--- src/rtl/pipeline_pkg.sv ---
// pipeline_pkg: shared widths, the EX->MEM beat layout and the skid-buffer state encoding.
//   DATA_W / VDATA_W / REG_AW : scalar, vector and register-address widths
//   ex_mem_beat_t             : one EX->MEM beat, control bits first, then the data fields
//   skid_state_t              : occupancy of the two-entry skid buffer
package pipeline_pkg;
    localparam int DATA_W  = 32;
    localparam int VDATA_W = 128;
    localparam int REG_AW  = 4;

    typedef struct packed {
        logic               pcSrc;
        logic               regWrite;
        logic               memWrite;
        logic               memtoReg;
        logic               vec;
        logic [DATA_W-1:0]  aluResult;
        logic [DATA_W-1:0]  writeData;
        logic [VDATA_W-1:0] vResult;
        logic [REG_AW-1:0]  wa3;
    } ex_mem_beat_t;

    typedef enum logic [1:0] {EMPTY, ONE, TWO} skid_state_t;
endpackage

--- src/rtl/em_slot_reg.sv ---
// em_slot_reg: one storage slot of the EX->MEM skid buffer.
//   clk : rising-edge clock
//   rst : synchronous reset, active-low, clears the slot
//   en  : load d on this edge
//   d   : incoming beat
//   q   : stored beat
module em_slot_reg
    import pipeline_pkg::*;
(
    input  logic         clk,
    input  logic         rst,
    input  logic         en,
    input  ex_mem_beat_t d,
    output ex_mem_beat_t q
);
    always_ff @(posedge clk) begin
        if (!rst)
            q <= '0;
        else if (en)
            q <= d;
    end
endmodule

--- src/rtl/execute_memory_skid_buffer.sv ---
// execute_memory_skid_buffer: two-entry skid buffer at the EX->MEM boundary.
//   clk, rst          : rising-edge clock, synchronous active-low reset
//   in_valid/in_ready : EX-side handshake; flush kills the beat currently offered
//   *E / *ECU inputs  : condition-gated control and results of the EX beat
//   out_valid/out_ready : MEM-side handshake
//   *M outputs        : head beat, forced to 0 whenever out_valid is low
module execute_memory_skid_buffer
    import pipeline_pkg::*;
(
    input  logic               clk,
    input  logic               rst,
    input  logic               in_valid,
    output logic               in_ready,
    input  logic               flush,
    input  logic               PCSrcECU,
    input  logic               RegWriteECU,
    input  logic               MemWriteECU,
    input  logic               MemtoRegE,
    input  logic               VecE,
    input  logic [DATA_W-1:0]  ALUResultE,
    input  logic [DATA_W-1:0]  WriteDataE,
    input  logic [VDATA_W-1:0] VResultE,
    input  logic [REG_AW-1:0]  WA3E,
    output logic               out_valid,
    input  logic               out_ready,
    output logic               PCSrcM,
    output logic               RegWriteM,
    output logic               MemWriteM,
    output logic               MemtoRegM,
    output logic               VecM,
    output logic [DATA_W-1:0]  ALUResultM,
    output logic [DATA_W-1:0]  WriteDataM,
    output logic [VDATA_W-1:0] VResultM,
    output logic [REG_AW-1:0]  WA3M
);
    skid_state_t  state, stateNext;
    ex_mem_beat_t beatIn, slotA, slotB, slotAD, beatOut;
    logic         initDone, inFire, outFire, loadA, loadB;

    assign beatIn = '{PCSrcECU, RegWriteECU, MemWriteECU, MemtoRegE, VecE,
                      ALUResultE, WriteDataE, VResultE, WA3E};

    // initDone keeps in_ready low while reset is held and rises on the first
    // edge after release, so in_ready stays a pure register decode.
    assign in_ready  = initDone && state != TWO;
    assign out_valid = state != EMPTY;
    assign inFire    = in_valid && in_ready && !flush;
    assign outFire   = out_valid && out_ready;

    // A is refilled from the input while it is empty or draining with a new beat
    // arriving; from TWO it takes the skid entry.
    assign loadA  = (state == EMPTY && inFire) || (state == ONE && inFire && outFire) ||
                    (state == TWO && outFire);
    assign loadB  = state == ONE && inFire && !outFire;
    assign slotAD = state == TWO ? slotB : beatIn;

    always_comb begin
        stateNext = state;
        case (state)
            EMPTY:   stateNext = inFire ? ONE : EMPTY;
            ONE:     stateNext = (inFire && !outFire) ? TWO : (!inFire && outFire) ? EMPTY : ONE;
            TWO:     stateNext = outFire ? ONE : TWO;
            default: stateNext = EMPTY;
        endcase
    end

    always_ff @(posedge clk) begin
        if (!rst) begin
            state    <= EMPTY;
            initDone <= 1'b0;
        end else begin
            state    <= stateNext;
            initDone <= 1'b1;
        end
    end

    em_slot_reg uSlotA (.clk(clk), .rst(rst), .en(loadA), .d(slotAD), .q(slotA));
    em_slot_reg uSlotB (.clk(clk), .rst(rst), .en(loadB), .d(beatIn), .q(slotB));

    // Stale slot contents must never leak out as spurious write enables.
    assign beatOut = out_valid ? slotA : '0;
    assign {PCSrcM, RegWriteM, MemWriteM, MemtoRegM, VecM,
            ALUResultM, WriteDataM, VResultM, WA3M} = beatOut;
endmodule
--- config.mk ---
export PLATFORM = asap7
export DESIGN_NAME = execute_memory_skid_buffer
export DESIGN_NICKNAME = d
export VERILOG_FILES = /design/src/rtl/pipeline_pkg.sv /design/src/rtl/em_slot_reg.sv /design/src/rtl/execute_memory_skid_buffer.sv
export SDC_FILE = /design/constraint.sdc
export NUM_CORES = 1
export LEC_CHECK = 0
export ABC_CLOCK_PERIOD_IN_PS = 240
export BUFFER_PORTS_ARGS = -buffer_cell BUFx4_ASAP7_75t_R
export CORE_ASPECT_RATIO = 1.75
export CORE_MARGIN = 0.75
export CORE_UTILIZATION = 53
export CORNER = TC
export CTS_BUF_LIST = BUFx2_ASAP7_75t_R BUFx4_ASAP7_75t_R BUFx8_ASAP7_75t_R
export DETAILED_ROUTE_END_ITERATION = 10
export PLACE_DENSITY = 0.88
export SYNTH_ARGS = -nofsm -noshare
export SYNTH_HDL_FRONTEND = slang
export SYNTH_SLANG_ARGS = --single-unit
--- constraint.sdc ---
# times in ps, capacitances in fF
create_clock -name clk -period 240 [get_ports clk]
set_input_delay 0 -clock clk [delete_from_list [all_inputs] [get_ports clk]]
set_output_delay 0 -clock clk [all_outputs]
set_load 10 [all_outputs]
==> results.toml, run 1 <==
[drt]
wl_m3_mm = 6.112
drc = 0
first_iter_violations = 797
dr_wl_m4_mm = 1.647
post_drt_wl_per_cell_um = 3.038
wl_m2_mm = 3.302
drt-pass1-iter-count = 4
num_vias = 30804
drt-vias-per-instance = 8.022
wirelength_mm = 11.66
postRouteAntennaNets = 0

[yosys]
ys_seq_area_frac = 0.3653
syn-num-nets = 2707
yosysUniqueCellTypes = 24
syn_area_per_cell_um2 = 0.1293
yosys_warnings = 1
synth_comb_area_leader = "compound AO/OA/AOI/OAI gates"
synth-seq-cells = 405
synth_compound_area_frac = 0.2740
synthTopCellsByArea = "DFFHQNx1 37%, AO31x2 15%, OA211x2 7.3%"
synth_adder_area_share = 0
synthSimpleGateAreaFrac = 0.2305
postSynthCellCount = 2501
syn_area_um2 = 323.3
yosysTopAreaCell = "DFFHQNx1"
yosys.area_share.xor_xnor = 0
synth_top_area_share = 0.3653

[setup_path]
slowest_stage = "DFFHQNx3"
path_cells = "BUFx3 -> OR2x2 -> OR4x2 -> BUFx10 -> BUFx6f -> BUFx12f -> NAND2x1 -> OA211x2"
cp_max_fo = 9
start_kind = "flip-flop"
cp.required_ps = 315
end_kind = "flip-flop"
regToRegStartpoint = "state[0]"
startpoint = "state[0]"
worstPathArrival_ps = 406
path_class = "flip-flop to flip-flop"
max_stage_delay_ps = 72

[worst_hold_path]
min_path_type = "input port to flip-flop"
hp-start = "rst"

[clock_network]
tritoncts = "done"
max-clock-path-buffers = 3
cts_made_buffers = 44
clock-root-buffer = "BUFx8"
numClockSinks = 405
htree_levels = 2
clkTransAtPathRegs_ps = 16
insertion_delay_ps = 89

[grt]
grt_pass1_wl_mm = 15.24
grt_max_degree = 110
grt-ovfl-total = 0
first_global_vias = 27059
grt_util_all_layers = 0.1719

[sta]
whs_ps = 0.9125
setup_violations = 607
worstMarginPinSlew_ps = 148.8
skew_ps = 7.990
final-max-slew-violation-count = 0
fin_crit_sh = 1.381
post-route-min-period_ps = 331.5
rsz0062_at_grt = "yes"
fmax_mhz = 3017
hold_viol = 0
setup_slack_ps = -91.47
slew_headroom = 0.5349
tns_ps = -41109

[placement]
io_buffers = 408
gp_congestion = 0.5733
dp_hpwl_mm = 5.389
dp_slack_ps = -52.29

[finish]
final_layout_size_suffix_gt1_frac = 0.5756
diodes = 0
finalNetCount = 3771
fillCellCount = 1730
post-route-util = 0.7643
areaGrowthSynthToFinish_pct = 42.70

[floorplan]
fp.dieH_um = 34.17
num_io_pins = 409
start_util = 0.5356
dieArea_um2 = 689.3
fp.coreArea_um2 = 603.6
fp.dieW_um = 20.17
num_rows = 120

[status]
violations = "negative setup slack"
outcome = "complete, but fails checks"

[power]
p_total_mw = 4.527
ir_drop_v = 0.004561
power_density_mw_per_mm2 = 9812
p_leak_nw = 539.0

[run]
maxCapViolCount = 0
## layout by cell type, fill, tap and decap left out, types with 2 or more instances in the layout
master,instances
AND2x2,156
AND2x4,45
AND3x1,201
AND4x1,202
AO21x1,201
AO31x2,201
BUFx10,6
BUFx12f,74
BUFx16f,2
BUFx2,724
BUFx24,6
BUFx3,39
BUFx4,214
BUFx4f,3
BUFx6f,229
BUFx8,59
DFFHQNx1,404
INVx1,403
INVx2,4
INVx3,3
INVx5,2
NAND2x1,111
NAND2x2,94
NOR2x1,2
OA211x2,203
OR2x2,2
## cells in the mapped netlist, drive strengths merged
master	number
AND4	202
INV	404
NOR2	2
OR4	2
OAI21	1
NAND3	1
AO31	201
DFFHQN	405
OR3	1
AND3	201
AO21	201
NAND2	205
AND2	201
AOI21	1
OA211	203
BUF	267
OA31	1
OR2	2
## what timing repair did
item,in CTS,in global routing
pin swaps,1,9
gates cloned,7,14
resized for setup,412,177
setup buffers,3,11
endpoints found under the hold margin,405,145
endpoints found under the setup margin,606,607
hold buffers,623,86
## path summary, 6_finish.rpt
| kind | cells after the start | end | slack (ps) |
|---|---|---|---|
| max reg2reg | 8 | uSlotB.q[48] | -91 |
| min | 3 | initDone | 0.9 |
| max | 8 | uSlotB.q[48] | -91 |
| min reg2reg | 3 | uSlotA.q[52] | 72 |
## power by group
part	switching [mW]	internal (mW)	total, mW
registers	0.0213	2.06	2.08
logic	0.378	0.420	0.798
clock network	0.767	0.877	1.64
## worst max-delay path: cells and delay by family, from the launching register on
kind / cells / cell delay, ps
buf+inv: 4 / 109
simple gates: 3 / 97
flops: 1 / 72
compound gates: 1 / 29
## layer usage
metal,vias to the layer above,track usage
M7,-,0
M6,0,0
M5,4,0.04892
M4,567,0.04639
M3,3590,0.3831
M2,16027,0.3535
M1,10616,-
## metrics by stage
stage | instances | cell area, µm²
6_report | 3840 | 461.4
5_1_grt | 3840 | 461.4
4_1_cts | 3730 | 441.9
3_5_place_dp | 3016 | 372.1
3_3_place_gp | 3016 | 372.1
2_1_floorplan | 2501 | 329.8
## area by class of cell
cell class / count / area [µm²] / share of cell area
timing repair buffer: 1285 / 135.2 / 0.2930
clock inverter: 9 / 0.9040 / 0.001959
multi-input combinational: 1425 / 171.4 / 0.3714
clock buffer: 72 / 11.07 / 0.02399
inverter: 404 / 17.73 / 0.03843
sequential: 405 / 118.1 / 0.2560
tap: 240 / 6.998 / 0.01517
## cell families after synthesis
family	count (synthesis)
buf+inv	671
compound gates	608
simple gates	817
flops	405
## flip-flops by register name (all words and copies together) (netlist names)
| name | flops |
|---|---|
| uSlotA.q | 201 |
| uSlotB.q | 201 |
| initDone | 1 |
| state | 2 |
Power figures use the tool's default switching activity.
==> run 2, diff against run 1 <==
Settings changed: REMOVE_ABC_BUFFERS from default to 1.
==> run 2 against run 1 <==
Against the previous run:
- the run still ends with negative setup slack unresolved
- register-to-register slack gained 11 ps
- critical path depth shrank 1
- worst setup slack better by 11 ps
- sequential share of layout area up 0.90 points
- non-clock buffer count decreased by 51
- final area down 3.4%
- via count decreased by 2.8%
- cell count is 1.3% lower
- sequential power is essentially flat
- die area stayed put
- clock-buffer cell count increased by 3
- critical path type unchanged
- critical endpoint is now uSlotB.q[58]
- largest power group unchanged
==> results.toml, run 2 (synthesized netlist as in run 1, its figures left out) <==
[status]
outcome = "complete, but fails checks"
violations = "negative setup slack"

[setup_path]
path_class = "flip-flop to flip-flop"
worstPathArrival_ps = 393
start_kind = "flip-flop"
rr_worst_depth = 7
reg2reg_slack_ps = -81
end_kind = "flip-flop"
regToRegStartpoint = "state[0]"
rr_endpoint = "uSlotB.q[58]"
cp_max_fo = 16
cp.required_ps = 313

[finish]
multi_input_area_um2 = 165.0
finalNetCount = 3721
areaGrowthSynthToFinish_pct = 37.87
diodes = 0
post-route-util = 0.7385
final_common_cell = "BUFx2"
largestRegisters = "uSlotA.q (201), uSlotB.q (201), state (2)"
seqCellArea_um2 = 118.1
fillCellCount = 1880
final_cell_mix = "678 x BUFx2, 404 x DFFHQNx1, 403 x INVx1, 233 x BUFx6f, 207 x BUFx4"
final_layout_size_suffix_gt1_frac = 0.5435

[sta]
setup_slack_ps = -80.55
setup_violations = 606
fin_crit_sh = 1.336
worstMarginPinSlew_ps = 222.6
rsz0062_at_grt = "yes"
post-route-min-period_ps = 320.6
slew_headroom = 0.3044
whs_ps = 5.637
hold_viol = 0
fmax_mhz = 3120
tns_ps = -39233
final-max-slew-violation-count = 0
skew_ps = 6.345

[power]
p_leak_nw = 506.5
power_density_mw_per_mm2 = 10070
ir_drop_v = 0.004201

[placement]
dp_hpwl_mm = 5.210
dp_slack_ps = -50.89
io_buffers = 408
gp_congestion = 0.5809

[floorplan]
start_util = 0.5356
fp.dieH_um = 34.17
fp.coreArea_um2 = 603.6
num_rows = 120
dieArea_um2 = 689.3
num_io_pins = 409
fp.dieW_um = 20.17

[run]
maxCapViolCount = 0

[clock_network]
insertion_delay_ps = 87
numClockSinks = 405
clock-root-buffer = "BUFx8"
clkTransAtPathRegs_ps = 18
tritoncts = "done"
cts_made_buffers = 45
max-clock-path-buffers = 3
htree_levels = 2

[drt]
wl_m3_mm = 5.738
drc = 0
wirelength_mm = 10.89
num_vias = 29934
postRouteAntennaNets = 0
post_drt_wl_per_cell_um = 2.873
first_iter_violations = 921
drt-vias-per-instance = 7.896
dr_wl_m4_mm = 1.506
wl_m2_mm = 3.063
drt-pass1-iter-count = 6

[grt]
grt-ovfl-total = 0
grt_util_all_layers = 0.1680
grt_max_degree = 124
first_global_vias = 27175
grt_pass1_wl_mm = 14.92

[worst_hold_path]
hold_path_depth = 5
hp-start = "VResultE[23]"
min_path_type = "input port to flip-flop"
hold_end = "uSlotB.q[27]"
==> run 2: routing by layer <==
layer | global-route usage | vias up | share of wire
M7 | 0.0009713 | - | 0.00037
M6 | 0 | 2 | 0.00028
M5 | 0.04886 | 10 | 0.053
M4 | 0.04239 | 514 | 0.14
M3 | 0.3783 | 3370 | 0.53
M2 | 0.3418 | 15521 | 0.28
M1 | - | 10517 | -
==> run 2: how the worst max path moves through the flow <==
stage / start / to / slack [ps] / cells past startpoint
after floorplan: state[0] / uSlotA.q[0] / -2316 / 3
after global placement: state[0] / uSlotB.q[31] / -49 / 6
after detailed placement: state[0] / uSlotB.q[118] / -51 / 6
after CTS: state[0] / VResultM[87] / -81 / 6
after global routing: state[0] / ALUResultM[18] / -93 / 6
final: state[0] / uSlotB.q[58] / -81 / 7
==> run 2: what timing repair did <==
| item | 4_1_cts | 5_1_grt |
|---|---|---|
| pin swaps | 1 | 10 |
| setup endpoints to repair | 606 | 606 |
| setup buffers | 4 | 9 |
| hold buffers | 623 | 34 |
| gates resized for setup | 400 | 120 |
| gates cloned | 6 | 16 |
| hold endpoints to repair | 405 | 43 |
==> run 2: critical path, cell delays in order (launching register included) <==
cell and delay (ps):
DFFHQNx3 72, BUFx3 26, OR2x2 23, OR4x2 54, BUFx12f 29, BUFx4 43
NAND2x1 15, OA211x2 31
==> run 2: area by class of cell <==
class / instances / area share
clock inverter: 8 / 0.001276
multi-input combinational: 1425 / 0.3701
clock buffer: 75 / 0.02532
timing repair buffer: 1234 / 0.2828
tap: 240 / 0.01570
sequential: 405 / 0.2650
inverter: 404 / 0.03977
==> run 2: report_power, final <==
| group | switching, mW | internal (mW) |
|---|---|---|
| sequential | 0.0190 | 2.06 |
| clock | 0.759 | 0.886 |
| combinational | 0.363 | 0.396 |
| total | 1.14 | 3.35 |
==> run 2: metrics by stage <==
stage	total power [mW]	area [µm²]	instances
after floorplan	2.425	298.9	2234
after global placement	2.640	365.5	3017
after detailed placement	2.649	365.5	3017
after CTS	4.400	434.1	3733
after global routing	4.551	445.7	3791
final	4.487	445.7	3791
==> run 3, diff against run 2 <==
Settings changed: ABC_CLOCK_PERIOD_IN_PS 240 to 360, CORE_MARGIN 0.75 to default, CORE_UTILIZATION 53 to 59, PLACE_DENSITY 0.88 to 0.92.
Clock period 240 ps to 360 ps, I/O delays scaled along.
==> run 3 against run 2 <==
Against the previous run:
- the flow finishes with violations (max-slew violations, negative setup slack)
- sequential share of layout area up 1.3 points
- final area down 4.7%
- routed wire length down 4.1%
- clock-buffer cell count down 1
- via count about the same
- register-to-register slack better by 37 ps
- non-clock buffer count up 6
- first-iteration DRC count up 0.65%
- largest power group unchanged
- sequential power down 33%
==> results.toml, run 3 (synthesized netlist as in run 1, its figures left out) <==
[status]
outcome = "complete, but fails checks"
violations = "max-slew violations, negative setup slack"

[floorplan]
fp.dieW_um = 19.70
num_io_pins = 409
start_util = 0.5949
fp.coreArea_um2 = 543.5
num_rows = 114
dieArea_um2 = 649.3
fp.dieH_um = 32.97

[setup_path]
regToRegStartpoint = "state[0]"
worstPathArrival_ps = 486
startpoint = "state[0]"
path_cells = "NOR2x1 -> OR4x1 -> BUFx24 -> AND4x1 -> AO31x2 -> BUFx2"
start_kind = "flip-flop"
rr_endpoint = "uSlotA.q[11]"
critPathTopFamily = "simple AND/OR/NAND/NOR gates"
critPathBufInv = 2
cp_max_fo = 201
slowest_stage = "DFFHQNx3"
rr_worst_depth = 6
worstSetupEndpoint = "uSlotA.q[11]"
end_kind = "flip-flop"
cp.required_ps = 442
max_stage_delay_ps = 77
path_class = "flip-flop to flip-flop"
reg2reg_slack_ps = -44
crit_cells = 6

[finish]
fillCellCount = 1555
diodes = 0
post-route-util = 0.7813
areaGrowthSynthToFinish_pct = 31.34
finalNetCount = 3725
final_cell_mix = "797 x BUFx2, 407 x BUFx4, 403 x INVx1, 403 x DFFHQNx1, 203 x OA211x2"
final_common_cell = "BUFx2"
final_layout_size_suffix_gt1_frac = 0.5460
largestRegisters = "uSlotA.q (201), uSlotB.q (201), state (2)"

[grt]
first_global_vias = 26454
grt_pass1_wl_mm = 13.94
grt_util_all_layers = 0.1639
grt-ovfl-total = 0
grt_max_degree = 202

[power]
swShare = 0.2506
power_switching_mw = 0.7332
p_comb_frac = 0.154
seqPwrFrac = 0.475
p_int_mw = 2.192
ir_drop_v = 0.002919
power_density_mw_per_mm2 = 6890
p_leak_nw = 442.5
p_clk_frac = 0.371

[drt]
post_drt_wl_per_cell_um = 2.762
postRouteAntennaNets = 0
wl_m2_mm = 2.988
wirelength_mm = 10.44
drc = 0
num_vias = 29928
dr_wl_m4_mm = 1.502
drt-vias-per-instance = 7.915
drt-pass1-iter-count = 4
wl_m3_mm = 5.455
first_iter_violations = 927

[clock_network]
cts_made_buffers = 43
insertion_delay_ps = 85
numClockSinks = 405
htree_levels = 2
max-clock-path-buffers = 3
tritoncts = "done"
clock-root-buffer = "BUFx8"
clkTransAtPathRegs_ps = 18

[sta]
fin_crit_sh = 1.121
rsz0062_at_grt = "yes"
setup_slack_ps = -43.54
skew_ps = 5.776
worstMarginPinSlew_ps = 328.5
hold_viol = 0
slew_headroom = -0.02658
whs_ps = 3.160
setup_violations = 196
final-max-slew-violation-count = 22
fmax_mhz = 2478
post-route-min-period_ps = 403.5

[worst_hold_path]
min_path_type = "input port to flip-flop"
hold_path_depth = 5

[run]
maxCapViolCount = 0

[placement]
gp_congestion = 0.5617
dp_hpwl_mm = 4.702
io_buffers = 408
run 3: cell types whose count changed in the layout (fill, tap and decap cells not counted), moves of 20 or more:
| cell | change |
|---|---|
| AND2x4 | -25 |
| BUFx4 | +200 |
| AND2x2 | +25 |
| BUFx12f | -48 |
| BUFx4f | -20 |
| BUFx3 | -36 |
| BUFx2 | +119 |
| BUFx6f | -209 |
run 3: power by group through the flow:
stage | logic (mW) | registers (mW) | clock network, mW
after floorplan | 0.177 | 1.44 | 0
after global placement | 0.310 | 1.43 | 0
after detailed placement | 0.315 | 1.43 | 0
after CTS | 0.394 | 1.39 | 1.07
after global routing | 0.460 | 1.39 | 1.12
final | 0.450 | 1.39 | 1.09
run 3: worst min path at each step:
stage	start	endpoint	slack (ps)
floorplan	rst	initDone	-11
detailed placement	VResultE[60]	uSlotB.q[64]	44
global placement	VResultE[53]	uSlotB.q[57]	44
global route	VResultE[87]	uSlotA.q[91]	-1
CTS	ALUResultE[4]	uSlotB.q[168]	-46
finish	VResultE[75]	uSlotA.q[79]	3
run 3: final cells by class:
type                    count  area, µm²  area share
multi-input cells        1425      163.8      0.3858
repair buffers           1240      106.6      0.2511
well taps                 228      6.648     0.01566
clock buffers              74      11.31     0.02664
clock inverters             5     0.3499   0.0008240
inverters                 404      17.71     0.04172
flip-flops and latches    405      118.1      0.2782
run 3: layer usage:
metal | GRT usage | share of wire | up-vias
M1 | - | - | 10524
M2 | 0.3446 | 0.29 | 15491
M3 | 0.3629 | 0.52 | 3409
M4 | 0.04377 | 0.14 | 500
M5 | 0.04113 | 0.047 | 4
M6 | 0 | 0.000096 | 0
M7 | 0 | 0 | -
run 3: repair_timing:
action | 4_1_cts | 5_1_grt
setup buffers | 0 | 2
pin swaps | 0 | 4
endpoints found under the hold margin | 404 | 175
endpoints found under the setup margin | 12 | 232
resized for setup | 1 | 17
hold buffers | 600 | 181
gates cloned | 0 | 1
run 3: stage by stage:
stage	worst slack (ps)	total power, mW	cell area [µm²]	TNS (ps)	std cells
CTS	1.590	2.850	410.1	0	3597
global route	-34.07	2.965	424.6	-1272	3781
finish	-43.54	2.926	424.6	-2641	3781
detailed placement	38.15	1.749	354.7	0	2918
global placement	43.17	1.743	354.7	0	2918
floorplan	-2196	1.617	298.9	-1041570	2234
run 3: worst register-to-register path, stage delays in order (launching register included):
cell and delay (ps):
DFFHQNx3 77, NOR2x1 22, OR4x1 53, BUFx24 43
AND4x1 164, AO31x2 22, BUFx2 18
